===== src/rtl/ps2_keyboard_rx.sv =====
// PS/2 keyboard receiver: synchronizes and filters the PS/2 lines, then decodes frames into make codes.
// When REPEAT_FILTER_EN is defined, repeated make codes are suppressed until a break sequence completes.
module ps2_keyboard_rx #(
    parameter int SYNC_STAGES    = 2,
    parameter int FILTER_LEN     = 8,
    parameter int TIMEOUT_CYCLES = 100000,
    parameter int READY_CYCLES   = 4
) (
    input  logic       clk,
    input  logic       rst,
    input  logic       ps2_clk,
    input  logic       ps2_data,
    output logic [7:0] keyboard_data,
    output logic       keyboard_ready,
    output logic       extended,
    output logic       frame_err
);
    localparam int FLT_W = $clog2(FILTER_LEN + 1);
    localparam int TO_W  = $clog2(TIMEOUT_CYCLES + 1);
    localparam int RDY_W = $clog2(READY_CYCLES + 1);

    typedef enum logic [1:0] {IDLE, RECV, CHECK, DECODE} state_t;

    logic [SYNC_STAGES-1:0] clk_sync;
    logic [SYNC_STAGES-1:0] data_sync;
    logic                   clk_s;
    logic                   bit_in;
    logic                   clk_filt;
    logic [FLT_W-1:0]       flt_cnt;
    logic                   flt_done;
    logic                   fall;

    state_t                 state;
    state_t                 state_d;
    logic [3:0]             bit_cnt;
    logic [TO_W-1:0]        to_cnt;
    logic [7:0]             shift;
    logic                   parity_bit;
    logic                   stop_bit;
    logic                   frame_good;
    logic                   to_expire;
    logic                   check_fail;
    logic                   ext_pend;
    logic                   brk_pend;

    logic                   make_dec;
    logic                   suppress;
    logic                   report_req;
    logic [RDY_W-1:0]       rdy_cnt;
    logic                   pend;
    logic [7:0]             pend_data;
    logic                   pend_ext;

    // Input synchronizers
    always_ff @(posedge clk) begin
        if (rst) begin
            clk_sync  <= '1;
            data_sync <= '1;
        end else begin
            clk_sync  <= {clk_sync[SYNC_STAGES-2:0], ps2_clk};
            data_sync <= {data_sync[SYNC_STAGES-2:0], ps2_data};
        end
    end

    assign clk_s  = clk_sync[SYNC_STAGES-1];
    assign bit_in = data_sync[SYNC_STAGES-1];

    // Glitch filter: the synchronized clock must differ from the filtered one for FILTER_LEN cycles
    assign flt_done = (clk_s != clk_filt) && (flt_cnt == FLT_W'(FILTER_LEN - 1));
    assign fall     = flt_done && clk_filt;

    always_ff @(posedge clk) begin
        if (rst) begin
            clk_filt <= 1'b1;
            flt_cnt  <= '0;
        end else if (clk_s == clk_filt) begin
            flt_cnt  <= '0;
        end else if (flt_done) begin
            clk_filt <= clk_s;
            flt_cnt  <= '0;
        end else begin
            flt_cnt  <= flt_cnt + FLT_W'(1);
        end
    end

    // Frame state machine
    assign frame_good = (^shift ^ parity_bit) && stop_bit;

    always_comb begin
        state_d    = state;
        to_expire  = 1'b0;
        check_fail = 1'b0;
        case (state)
            IDLE: begin
                if (fall && !bit_in) begin
                    state_d = RECV;
                end
            end
            RECV: begin
                if (fall && bit_cnt == 4'd10) begin
                    state_d = CHECK;
                end else if (!fall && to_cnt == TO_W'(TIMEOUT_CYCLES - 1)) begin
                    state_d   = IDLE;
                    to_expire = 1'b1;
                end
            end
            CHECK: begin
                if (frame_good) begin
                    state_d = DECODE;
                end else begin
                    state_d    = IDLE;
                    check_fail = 1'b1;
                end
            end
            DECODE: begin
                state_d = IDLE;
            end
            default: begin
                state_d = IDLE;
            end
        endcase
    end

    always_ff @(posedge clk) begin
        if (rst) begin
            state     <= IDLE;
            bit_cnt   <= 4'd0;
            to_cnt    <= '0;
            ext_pend  <= 1'b0;
            brk_pend  <= 1'b0;
            frame_err <= 1'b0;
        end else begin
            state     <= state_d;
            frame_err <= to_expire | check_fail;
            case (state)
                IDLE: begin
                    if (fall && !bit_in) begin
                        bit_cnt <= 4'd1;
                        to_cnt  <= '0;
                    end
                end
                RECV: begin
                    if (fall) begin
                        to_cnt <= '0;
                        if (bit_cnt != 4'd10) begin
                            bit_cnt <= bit_cnt + 4'd1;
                        end
                    end else begin
                        to_cnt <= to_cnt + TO_W'(1);
                    end
                end
                CHECK: begin
                    if (!frame_good) begin
                        ext_pend <= 1'b0;
                        brk_pend <= 1'b0;
                    end
                end
                DECODE: begin
                    if (shift == 8'hE0) begin
                        ext_pend <= 1'b1;
                    end else if (shift == 8'hF0) begin
                        brk_pend <= 1'b1;
                    end else begin
                        ext_pend <= 1'b0;
                        brk_pend <= 1'b0;
                    end
                end
                default: ;
            endcase
        end
    end

    // Frame payload; a partial frame is simply overwritten by the next one
    always_ff @(posedge clk) begin
        if (state == RECV && fall) begin
            if (bit_cnt <= 4'd8) begin
                shift <= {bit_in, shift[7:1]};
            end else if (bit_cnt == 4'd9) begin
                parity_bit <= bit_in;
            end else begin
                stop_bit <= bit_in;
            end
        end
    end

    assign make_dec = (state == DECODE) && (shift != 8'hE0) && (shift != 8'hF0);

`ifdef REPEAT_FILTER_EN
    logic [8:0] last_make;
    logic       rpt_valid;

    assign suppress = rpt_valid && (last_make == {ext_pend, shift});

    always_ff @(posedge clk) begin
        if (rst) begin
            rpt_valid <= 1'b0;
        end else if (make_dec && brk_pend) begin
            rpt_valid <= 1'b0;
        end else if (report_req) begin
            rpt_valid <= 1'b1;
        end
    end

    always_ff @(posedge clk) begin
        if (report_req) begin
            last_make <= {ext_pend, shift};
        end
    end
`else
    assign suppress = 1'b0;
`endif

    assign report_req = make_dec && !brk_pend && !suppress;

    // Report stage: a report arriving during an active pulse drops ready for one cycle first
    always_ff @(posedge clk) begin
        if (rst) begin
            keyboard_data  <= 8'h00;
            extended       <= 1'b0;
            keyboard_ready <= 1'b0;
            rdy_cnt        <= '0;
            pend           <= 1'b0;
        end else if (report_req && keyboard_ready) begin
            keyboard_ready <= 1'b0;
            pend           <= 1'b1;
        end else if (report_req || pend) begin
            keyboard_data  <= pend ? pend_data : shift;
            extended       <= pend ? pend_ext : ext_pend;
            keyboard_ready <= 1'b1;
            rdy_cnt        <= RDY_W'(READY_CYCLES - 1);
            pend           <= 1'b0;
        end else if (keyboard_ready) begin
            if (rdy_cnt == '0) begin
                keyboard_ready <= 1'b0;
            end else begin
                rdy_cnt <= rdy_cnt - RDY_W'(1);
            end
        end
    end

    always_ff @(posedge clk) begin
        if (report_req && keyboard_ready) begin
            pend_data <= shift;
            pend_ext  <= ext_pend;
        end
    end

endmodule

===== config.mk =====
export PLATFORM = asap7
export DESIGN_NAME = ps2_keyboard_rx
export DESIGN_NICKNAME = d
export VERILOG_FILES = /design/src/rtl/ps2_keyboard_rx.sv
export SDC_FILE = /design/constraint.sdc
export NUM_CORES = 1
export LEC_CHECK = 0
export BUFFER_PORTS_ARGS = -buffer_cell BUFx2_ASAP7_75t_R
export CAP_MARGIN = 20
export CELL_PAD_IN_SITES_DETAIL_PLACEMENT = 1
export CELL_PAD_IN_SITES_GLOBAL_PLACEMENT = 1
export CORE_MARGIN = 2
export CORE_UTILIZATION = 29
export CORNER = BC
export DETAILED_ROUTE_END_ITERATION = 6
export PLACE_DENSITY = 0.64
export SETUP_SLACK_MARGIN = 50.0
export SLEW_MARGIN = 5
export SYNTH_ARGS = -nofsm -noshare
export SYNTH_HDL_FRONTEND = slang
export SYNTH_SLANG_ARGS = --single-unit

===== constraint.sdc =====
# times in ps, capacitances in fF
create_clock -name clk -period 480 [get_ports clk]
set_input_delay 72 -clock clk [delete_from_list [all_inputs] [get_ports clk]]
set_output_delay 72 -clock clk [all_outputs]
set_load 3 [all_outputs]

==> metrics.md, run 1 <==
| Metric | Value |
|---|---|
| Status | `complete, no violations` |
| Critical path arrival | `290 ps` |
| DR pass1 iterations | `4` |
| Share of layout cells above drive strength 1 | `29.57%` |
| Iteration-0 DRC count of the detailed router | `89` |
| Post-layout minimum cycle time | `250.4 ps` |
| Syn Area/Cell | `0.1301 sq um` |
| Biggest area consumer among synthesized cells | `DFFHQNx1` |
| Worst Hold Class | `flop to flop` |
| Top-area cell type share of the netlist area | `42.33%` |
| Clock Power Share | `43.9%` |
| Total wire length | `788 um` |
| Slew @ Worst Pin | `118.3 ps` |
| CP cell instances | `OR3x1 > OR5x1 > AO211x2 > OR2x6 > OR5x1 > OA211x2 > INVx2` |
| # DRC | `0` |
| Slew headroom | `63.02%` |
| Part of the power in registers | `54.8%` |
| Layout Skew | `2.617 ps` |
| Critical Path Slowest Stage Cell | `DFFHQNx1` |
| Register area share after synthesis | `42.33%` |
| DP HPWL | `568.1 um` |
| PostCTS Resize Cnt | `0` |
| Commonest cells after routing, fill and taps aside | `DFFHQNx1 (68), INVx1 (46), NAND2x1 (32), AO21x1 (31), OA21x2 (22)` |
| Most used cell, CP | `OR5x1` |
| Die area | `279.2 sq um` |
| Yosys warning total | `1` |
| First-pass GRT wire length | `1306 um` |
| Startpoint types | `flop` |
| Cts hold-fix bufs | `0` |
| Worst-Skew Late Latency | `47 ps` |
| Cells taking the most area after synthesis | `DFFHQNx1 (42%), NAND2x1 (6.0%), AO21x1 (5.8%)` |
| GP Congestion | `0.5193` |
| Commonest non-fill, non-tap cell in the layout | `DFFHQNx1` |
| Die Y | `16.71 um` |
| Via-per-instance ratio | `6.228` |
| Layout Area Growth over Synthesis | `9.274%` |
| Setup TNS | `0 ps` |
| Final Hold Fails | `0` |
| Fin nets | `374` |
| Peak Freq | `3994 MHz` |
| Vias in the first global route | `2,789` |
| DR vias | `2,890` |
| Critical path class | `flop to flop` |
| Syn Nets | `364` |
| Total CTS buffers | `9` |
| Row cnt | `46` |
| Post-CTS setup buffer count | `0` |
| # diodes | `0` |
| CTS tree | `done` |
| Die W | `16.71 um` |
| Synth cell types | `31` |
| Peak VDD IR | `2.328 mV` |
| Gate power share | `1.3%` |
| Post-route ant nets | `0` |
| Switching Fraction | `20.32%` |
| Switching power of the nets | `79.33 uW` |
| Ports | `15` |
| Internal Power | `311.0 uW` |
| Worst-path clk slew | `16 ps` |
| Initial Util | `29.85%` |
| Unrepaired setup endpoints after global routing | `no` |
| Clock Path Buffers | `2` |
| Synth async-reset ratio | `0%` |
| Leak | `0.03343 uW` |
| Largest net degree at the start of global routing | `20` |
| Syn Std Cell Area | `46.85 sq um` |
| CTS sink count | `68` |
| Gr usage total | `3.553%` |
| Top_reg_cell synth | `DFFHQNx1` |
| CP Capture Type | `flop` |
| Placed Cells | `451` |
| Final period util | `52.17%` |
| Port Buffer Count | `14` |
| Post-Layout Cell Count | `464` |
| Total of max-cap violations | `0` |
| Gr ovfl total | `0` |
| Mapped Cells | `360` |
| Worst EP required | `519 ps` |
| Final Max Tran Viols | `0` |
| Core area | `156.9 sq um` |
| Wirelength per Cell | `1.698 um` |
| H-tree depth | `3` |
| #FFs+latches synth | `68` |
| Power per Cell Area | `7626 mW/mm^2` |
| Clk root buf | `BUFx4` |
| Final number of setup-violating endpoints | `0` |
| Crit-path max FO | `6` |
| Crit-path max cell delay | `52 ps` |
## final timing paths
check                   start           to  slack (ps)  depth (start not counted)
hold reg to reg   clk_sync[0]  clk_sync[1]          31                          1
hold / removal    clk_sync[0]  clk_sync[1]          31                          1
setup reg to reg   flt_cnt[0]   to_cnt[15]         230                          7
setup / recovery   flt_cnt[0]   to_cnt[15]         230                          7
## synth_stat cells, types with 2 or more instances
cell	count
OR2x2	8
OR5x1	4
AO21x1	31
OR3x1	11
AND4x1	5
OR4x1	8
DFFHQNx1	68
OA211x2	14
AND3x1	13
BUFx2	11
BUFx3	3
NAND2x1	32
OAI21x1	6
AND2x2	17
OA21x2	22
XNOR2x2	13
AOI211x1	4
XOR2x2	4
OR3x4	2
NOR2x1	20
AOI21x1	9
INVx1	46
## final cells by class
type | count | area (sq um)
fill | 864 | 105.7
multi-input combinational | 230 | 23.77
inverter | 47 | 2.070
sequential | 68 | 19.83
clock buffer | 13 | 1.823
tap | 92 | 2.683
timing repair buffer | 14 | 1.021
## worst max-delay path, delay by kind of cell, from the launching register on
| family | cells | cell delay [ps] |
|---|---|---|
| buffers and inverters | 1 | 5 |
| AOI/OAI and AO/OA | 2 | 54 |
| DFF | 1 | 52 |
| and+or+nand+nor | 4 | 129 |
## power groups by stage
stage | Clock (uW) | Combinational [uW] | Sequential (uW)
final | 171 | 5.17 | 214
after global routing | 180 | 5.49 | 214
after CTS | 174 | 5.28 | 214
after detailed placement | 0 | 5.25 | 222
after global placement | 0 | 5.24 | 222
after floorplan | 0 | 4.58 | 222
## state kept, by name, indices dropped and copies added, names as in the netlist, 2 cells and up
name           flops
data_sync          2
state              2
rdy_cnt            3
to_cnt            17
shift              8
keyboard_data      8
pend_data          8
flt_cnt            4
bit_cnt            4
clk_sync           2
## metal layers
metal  GRT usage (%)  vias to the layer above  routed length [um]
M1                 -                     1219                   -
M2             7.633                     1609                 354
M3             6.905                       49                 383
M4             1.852                       13                  35
M5            0.8904                        0                  15
M6                 0                        0                   0
M7                 0                        -                   0
## kinds of logic after synthesis
logic type | synth area share, %
AO/OA/AOI/OAI | 20.35
buffers and inverters | 6.941
AND/OR/NAND/NOR | 24.56
XOR/XNOR | 5.820
flip-flops | 42.33
## through the flow
step | total power, uW | util (%) | hold WS (ps) | worst slack, ps | area (sq um)
6_report | 390.4 | 32.62 | 31.25 | 229.6 | 51.19
5_1_grt | 399.1 | 32.62 | 32.11 | 223.3 | 51.19
4_1_cts | 392.7 | 32.62 | 31.51 | 228.6 | 51.19
3_5_place_dp | 226.9 | 31.46 | 31.12 | 227.2 | 49.37
3_3_place_gp | 226.8 | 31.46 | 30.54 | 229.3 | 49.37
2_1_floorplan | 226.1 | - | 30.38 | 238.0 | 46.85
Power figures use the tool's default switching activity.
==> inputs of run 2 (changes only) <==
--- a/config.mk
+++ b/config.mk
@@ -13,7 +13,7 @@
 export CORE_UTILIZATION = 29
 export CORNER = BC
 export DETAILED_ROUTE_END_ITERATION = 6
-export PLACE_DENSITY = 0.64
+export PLACE_DENSITY = 0.65
 export SETUP_SLACK_MARGIN = 50.0
 export SLEW_MARGIN = 5
 export SYNTH_ARGS = -nofsm -noshare
==> constraint.sdc (replaced) <==
# times in ps, capacitances in fF
create_clock -name clk -period 220 [get_ports clk]
set_input_delay 33 -clock clk [delete_from_list [all_inputs] [get_ports clk]]
set_output_delay 33 -clock clk [all_outputs]
set_load 3 [all_outputs]
==> metrics.md, run 2 (synthesis results as in run 1) <==
| Metric | Value |
|---|---|
| Slew headroom | `71.10% (+8.1 points)` |
| CP Capture Type | `flop` |
| Post-route cell area | `58.67 sq um (+15%)` |
| Post-DP Area | `51.85 sq um (+5.0%)` |
| Leak | `0.04465 uW (+34%)` |
| Vias in the first global route | `3,109 (+11%)` |
| Die area | `279.2 sq um (unchanged)` |
| Gr ovfl total | `0 (unchanged)` |
| Iteration-0 DRC count of the detailed router | `96 (+7.9%)` |
| Core area | `156.9 sq um (unchanged)` |
| DR pass1 iterations | `4 (unchanged)` |
| Post-layout minimum cycle time | `213.5 ps (-36.91 ps)` |
| Unrepaired setup endpoints after global routing | `yes` |
| DR vias | `3,097 (+7.2%)` |
| Largest net degree at the start of global routing | `19 (-5.0%)` |
| Fin nets | `429 (+15%)` |
| Setup TNS | `0 ps (unchanged)` |
| Peak VDD IR | `4.124 mV (+77%)` |
| CTS sink count | `68 (unchanged)` |
| Total CTS buffers | `9 (unchanged)` |
| Status | `complete, no violations` |
| Via-per-instance ratio | `5.933 (-4.7%)` |
| Total wire length | `856 um (+8.6%)` |
| Worst-Skew Late Latency | `47 ps (about the same)` |
| Wirelength per Cell | `1.640 um (-3.4%)` |
| Critical path arrival | `252 ps (-37 ps)` |
| Startpoint types | `flop` |
| Gr usage total | `3.844% (+0.29 points)` |
| Final number of setup-violating endpoints | `0 (unchanged)` |
| Share of layout cells above drive strength 1 | `42.79% (+13 points)` |
| Ports | `15 (unchanged)` |
| CTS tree | `done` |
| Die Y | `16.71 um (unchanged)` |
| Post-Layout Cell Count | `522 (+13%)` |
| DP HPWL | `575.2 um (+1.2%)` |
| Row cnt | `46 (unchanged)` |
| Total of max-cap violations | `0 (unchanged)` |
| Clk root buf | `BUFx4` |
| Core Util, Final | `37.38% (+4.8 points)` |
| Initial Util | `29.85% (unchanged)` |
| Clock Path Buffers | `2 (unchanged)` |
| Pwr Total | `913.5 uW (+130%)` |
| Commonest cells after routing, fill and taps aside | `DFFHQNx1 (66), INVx1 (44), BUFx3 (35), AO21x1 (30), NAND2x1 (28)` |
| Commonest non-fill, non-tap cell in the layout | `DFFHQNx1` |
| Die W | `16.71 um (unchanged)` |
| Final Max Tran Viols | `0 (unchanged)` |
| Biggest register | `to_cnt` |
| Crit-path max FO | `3 (-3)` |
| FILL cells | `899 (+4.1%)` |
| H-tree depth | `3 (unchanged)` |
| Critical path class | `flop to flop` |
| Placed Cells | `473 (+4.9%)` |
| Final period util | `97.04% (+45 points)` |
| Slew @ Worst Pin | `92.49 ps (-25.86 ps)` |
| Layout Skew | `2.797 ps (+0.1800 ps)` |
| GP Congestion | `0.5197 (about the same)` |
| Worst-path clk slew | `16 ps (about the same)` |
| Power per Cell Area | `15,570 mW/mm^2 (+100%)` |
| Port Buffer Count | `14 (unchanged)` |
| Peak Freq | `4684 MHz (+17%)` |
| Post-route ant nets | `0 (unchanged)` |
| Final Hold Fails | `0 (unchanged)` |
| Number of flip-flops in the largest register | `17 (unchanged)` |
| First-pass GRT wire length | `1416 um (+8.4%)` |
| Worst Hold Class | `primary input to flop` |
| Layout Area Growth over Synthesis | `25.24%` |
| # DRC | `0 (unchanged)` |
| Worst EP required | `259 ps (-260 ps)` |
| # diodes | `0 (unchanged)` |
run 2: final timing paths:
path / from / to / slack (ps) / cells after the start
setup / recovery: to_cnt[2] / to_cnt[15] / 7 / 7
hold / removal: rst / ext_pend / 5 / 2
setup reg to reg: to_cnt[2] / to_cnt[15] / 7 / 7
hold reg to reg: clk_sync[0] / clk_sync[1] / 31 / 1
run 2: repair_timing:
action | in CTS | in global routing
setup endpoints to repair | 57 | 59
resized for setup | 26 | 8
hold buffers | 2 | 0
cloned | 4 | 1
pin swaps | 24 | 16
setup buffers | 20 | 6
hold endpoints to repair | 2 | 0
run 2: through the flow:
step / setup slack, ps / hold WS (ps)
after floorplan: -15.20 / 30.38
after global placement: 2.940 / 30.42
after detailed placement: 2.141 / 30.71
after CTS: 4.712 / 3.290
after global routing: 1.798 / 2.890
final: 6.509 / 4.654
run 2: area by class of cell:
class                      count  area [sq um]  share of cell area (%)
multi-input combinational    235         25.62                   43.66
sequential                    68         19.86                   33.85
timing repair buffer          64         6.124                   10.44
tap                           92         2.683                   4.573
clock buffer                  15         2.202                   3.752
inverter                      47         2.114                   3.603
clock inverter                 1       0.07290                  0.1243
run 2: layer usage:
layer	routed length, um	global-route usage, %
M7	0	0
M6	0	0
M5	18	1.106
M4	37	1.685
M3	447	8.139
M2	353	7.638
run 2: worst max-delay path, cell delays in order (launching register included):
cell and delay, ps:
DFFHQNx1 42, OR5x1 36, OR4x1 29, AO211x2 22, OR2x6 20, OR5x1 25, OA211x2 27, INVx2 5
run 2: report_power, final:
| part | leakage (uW) | switching (uW) | internal [uW] |
|---|---|---|---|
| Combinational | 0.0320 | 9.89 | 7.19 |
| Sequential | 0.0107 | 0.871 | 465 |
| Clock | 0.00196 | 167 | 263 |
==> inputs of run 3 (changes only) <==
--- a/config.mk
+++ b/config.mk
@@ -5,15 +5,16 @@
 export SDC_FILE = /design/constraint.sdc
 export NUM_CORES = 1
 export LEC_CHECK = 0
+export ABC_AREA = 1
 export BUFFER_PORTS_ARGS = -buffer_cell BUFx2_ASAP7_75t_R
 export CAP_MARGIN = 20
 export CELL_PAD_IN_SITES_DETAIL_PLACEMENT = 1
 export CELL_PAD_IN_SITES_GLOBAL_PLACEMENT = 1
 export CORE_MARGIN = 2
-export CORE_UTILIZATION = 29
+export CORE_UTILIZATION = 30
 export CORNER = BC
 export DETAILED_ROUTE_END_ITERATION = 6
-export PLACE_DENSITY = 0.65
+export PLACE_DENSITY = 0.67
 export SETUP_SLACK_MARGIN = 50.0
 export SLEW_MARGIN = 5
 export SYNTH_ARGS = -nofsm -noshare
==> metrics.md, run 3 <==
| Metric | Value |
|---|---|
| Initial Util | `30.96% (+1.1 points)` |
| WHS | `9.768 ps (+5.114 ps)` |
| Syn Std Cell Area | `53.09 sq um (+13%)` |
| PnR worst setup slack | `20.71 ps (+14.20 ps)` |
| Worst-path clk slew | `18 ps (+2 ps)` |
| Iteration-0 DRC count of the detailed router | `55 (-43%)` |
| Clk root buf | `BUFx4` |
| Peak VDD IR | `3.876 mV (-6.0%)` |
| H-tree depth | `3 (unchanged)` |
| #FFs+latches synth | `68 (unchanged)` |
| Setup TNS | `0 ps (unchanged)` |
| First-pass GRT wire length | `1732 um (+22%)` |
| Post-layout minimum cycle time | `199.3 ps (-14.20 ps)` |
| Final number of setup-violating endpoints | `0 (unchanged)` |
| Synth async-reset ratio | `0% (unchanged)` |
| Total of max-cap violations | `0 (unchanged)` |
| DR vias | `3,647 (+18%)` |
| Largest net degree at the start of global routing | `23 (+4)` |
| Layout Area Growth over Synthesis | `26.39%` |
| Pre-CTS worst setup slack | `7.540 ps (+5.399 ps)` |
| Final Max Tran Viols | `0 (unchanged)` |
| Total CTS buffers | `9 (unchanged)` |
| Startpoint types | `flop` |
| Commonest cells after routing, fill and taps aside | `DFFHQNx1 (62), BUFx3 (56), INVx1 (51), NOR2x1 (51), NAND2x1 (36)` |
| Status | `complete, no violations` |
| Ports | `15 (unchanged)` |
| Fin nets | `517 (+21%)` |
| Post-route ant nets | `0 (unchanged)` |
| Syn Nets | `431 (+18%)` |
| Final Hold Fails | `0 (unchanged)` |
| CTS tree | `done` |
| Wirelength per Cell | `1.718 um (+4.8%)` |
| Commonest non-fill, non-tap cell in the layout | `DFFHQNx1` |
| Peak Freq | `5018 MHz (+7.1%)` |
| Via-per-instance ratio | `5.940 (+0.11%)` |
| Top_reg_cell synth | `DFFHQNx1` |
| Vias in the first global route | `3,704 (+19%)` |
| Row cnt | `48 (+4.3%)` |
| Core area | `171.5 sq um (+9.3%)` |
| Die Y | `17.30 um (+3.5%)` |
| Slew @ Worst Pin | `79.64 ps (-12.84 ps)` |
| Worst EP required | `255 ps (-4 ps)` |
| FILL cells | `1,037 (+15%)` |
| Leak | `0.04893 uW (+9.6%)` |
| Biggest area consumer among synthesized cells | `DFFHQNx1` |
| Power per Cell Area | `12,840 mW/mm^2 (-18%)` |
| Final period util | `90.59% (-6.5 points)` |
| Simple-gate area share of the yosys netlist | `28.95% (+4.4 points)` |
| Post-synthesis adder-cell area fraction | `0% (unchanged)` |
| CTS sink count | `68 (unchanged)` |
| Xor/xnor cell area share of the yosys netlist | `3.927% (-1.9 points)` |
| Biggest register | `to_cnt` |
| Register area share after synthesis | `37.35% (-5.0 points)` |
| Syn Area/Cell | `0.1243 sq um (-4.5%)` |
| Layout Skew | `3.365 ps (+0.5679 ps)` |
| Post-route cell area | `67.10 sq um (+14%)` |
| Total wire length | `1055 um (+23%)` |
| Die W | `17.30 um (+3.5%)` |
| CP Capture Type | `flop` |
| Compound-Gate Fraction of Synth Area | `22.30% (+1.9 points)` |
| Worst-Skew Late Latency | `48 ps (about the same)` |
| Yosys warning total | `1 (unchanged)` |
| Number of flip-flops in the largest register | `17 (unchanged)` |
| Share of layout cells above drive strength 1 | `39.19% (-3.6 points)` |
| Synth cell types | `30 (-3.2%)` |
| Clock Path Buffers | `2 (unchanged)` |
| DR pass1 iterations | `4 (unchanged)` |
| Slew headroom | `75.11% (+4.0 points)` |
| Port Buffer Count | `14 (unchanged)` |
| # DRC | `0 (unchanged)` |
| Largest family of logic cells by synthesized area | `simple AND/OR/NAND/NOR gates` |
| GP Congestion | `0.5117 (-1.5%)` |
| Cells taking the most area after synthesis | `DFFHQNx1 (37%), NOR2x1 (10%), NAND2x1 (7.3%)` |
| Most frequent cell after synthesis | `DFFHQNx1` |
| Unrepaired setup endpoints after global routing | `yes` |
| Crit-path max FO | `6 (+3)` |
| Mapped Cells | `427 (+19%)` |
| Critical path arrival | `234 ps (-19 ps)` |
| Core Util, Final | `39.13% (+1.7 points)` |
| DP HPWL | `704.5 um (+22%)` |
| Synth top cells by count | `DFFHQNx1 (68), NOR2x1 (63), INVx1 (59), NAND2x1 (44), AO21x1 (31)` |
| Gr ovfl total | `0 (unchanged)` |
| Worst Hold Class | `primary input to flop` |
| Post-DP Area | `58.01 sq um (+12%)` |
| Gr usage total | `4.414% (+0.57 points)` |
| Top-area cell type share of the netlist area | `37.35% (-5.0 points)` |
| Critical path class | `flop to flop` |
| # diodes | `0 (unchanged)` |
| Die area | `299.4 sq um (+7.2%)` |
run 3: changes by cell type after synthesis, sizes merged, moves of 6 or more:
cell    change
OAI21      +10
INV        +13
XOR2        +6
OA211      -12
NOR2       +45
OR3        -13
NAND2      +13
AOI211      +6
XNOR2      -10
AOI21      +17
run 3: final cells by class:
cell class	instances	area, sq um	share of cell area (%)
Sequential cell	68	19.92	29.68
Clock inverter	2	0.1458	0.2173
Multi-Input combinational cell	283	30.79	45.89
Inverter	60	2.843	4.237
Clock buffer	14	1.779	2.651
Timing Repair Buffer	90	8.777	13.08
Tap cell	96	2.799	4.172
Timing Repair inverter	1	0.04374	0.06519
run 3: cell families after synthesis:
group,after synthesis
AO/OA/AOI/OAI,107
XOR/XNOR,13
buffers and inverters,76
flip-flops,68
AND/OR/NAND/NOR,163
run 3: through the flow:
step / cells / total power (uW)
finish: 614 / 861.6
floorplan: 427 / 495.8
detailed placement: 540 / 498.8
global route: 614 / 883.1
CTS: 600 / 867.1
global placement: 540 / 498.7
run 3: path summary, 6_finish.rpt:
path         cells past startpoint        start                to  slack [ps]
max                              9     shift[4]  keyboard_data[7]          21
min                              3      ps2_clk       clk_sync[0]          10
max reg2reg                      9     shift[4]  keyboard_data[7]          21
min reg2reg                      1  clk_sync[0]       clk_sync[1]          31
run 3: repair_timing:
action | in CTS | in global routing
resized for setup | 35 | 15
endpoints found under the hold margin | 2 | 0
endpoints found under the setup margin | 59 | 59
cloned | 4 | 1
pin swaps | 28 | 14
hold buffers | 2 | 0
setup buffers | 38 | 13
run 3: critical path, stage by stage (launching register included):
cell and delay, ps:
DFFHQNx2 48, BUFx3 16, AND3x4 20, AOI21x1 11, NAND2x2 16, BUFx3 15
AOI21x1 12, BUFx6f 20, BUFx6f 14, AOI211x1 10
run 3: routing by layer:
metal	routed length (um)	track usage (%)	vias up
M1	-	-	1548
M2	438	9.129	2005
M3	551	9.286	70
M4	41	1.715	24
M5	22	1.165	0
M6	0	0	0
M7	0	0	-
run 3: power by group:
group,switching [uW],internal [uW],leakage (uW)
sequential,0.892,465,0.0105
combinational,11.5,6.26,0.0369
clock,178,201,0.00154
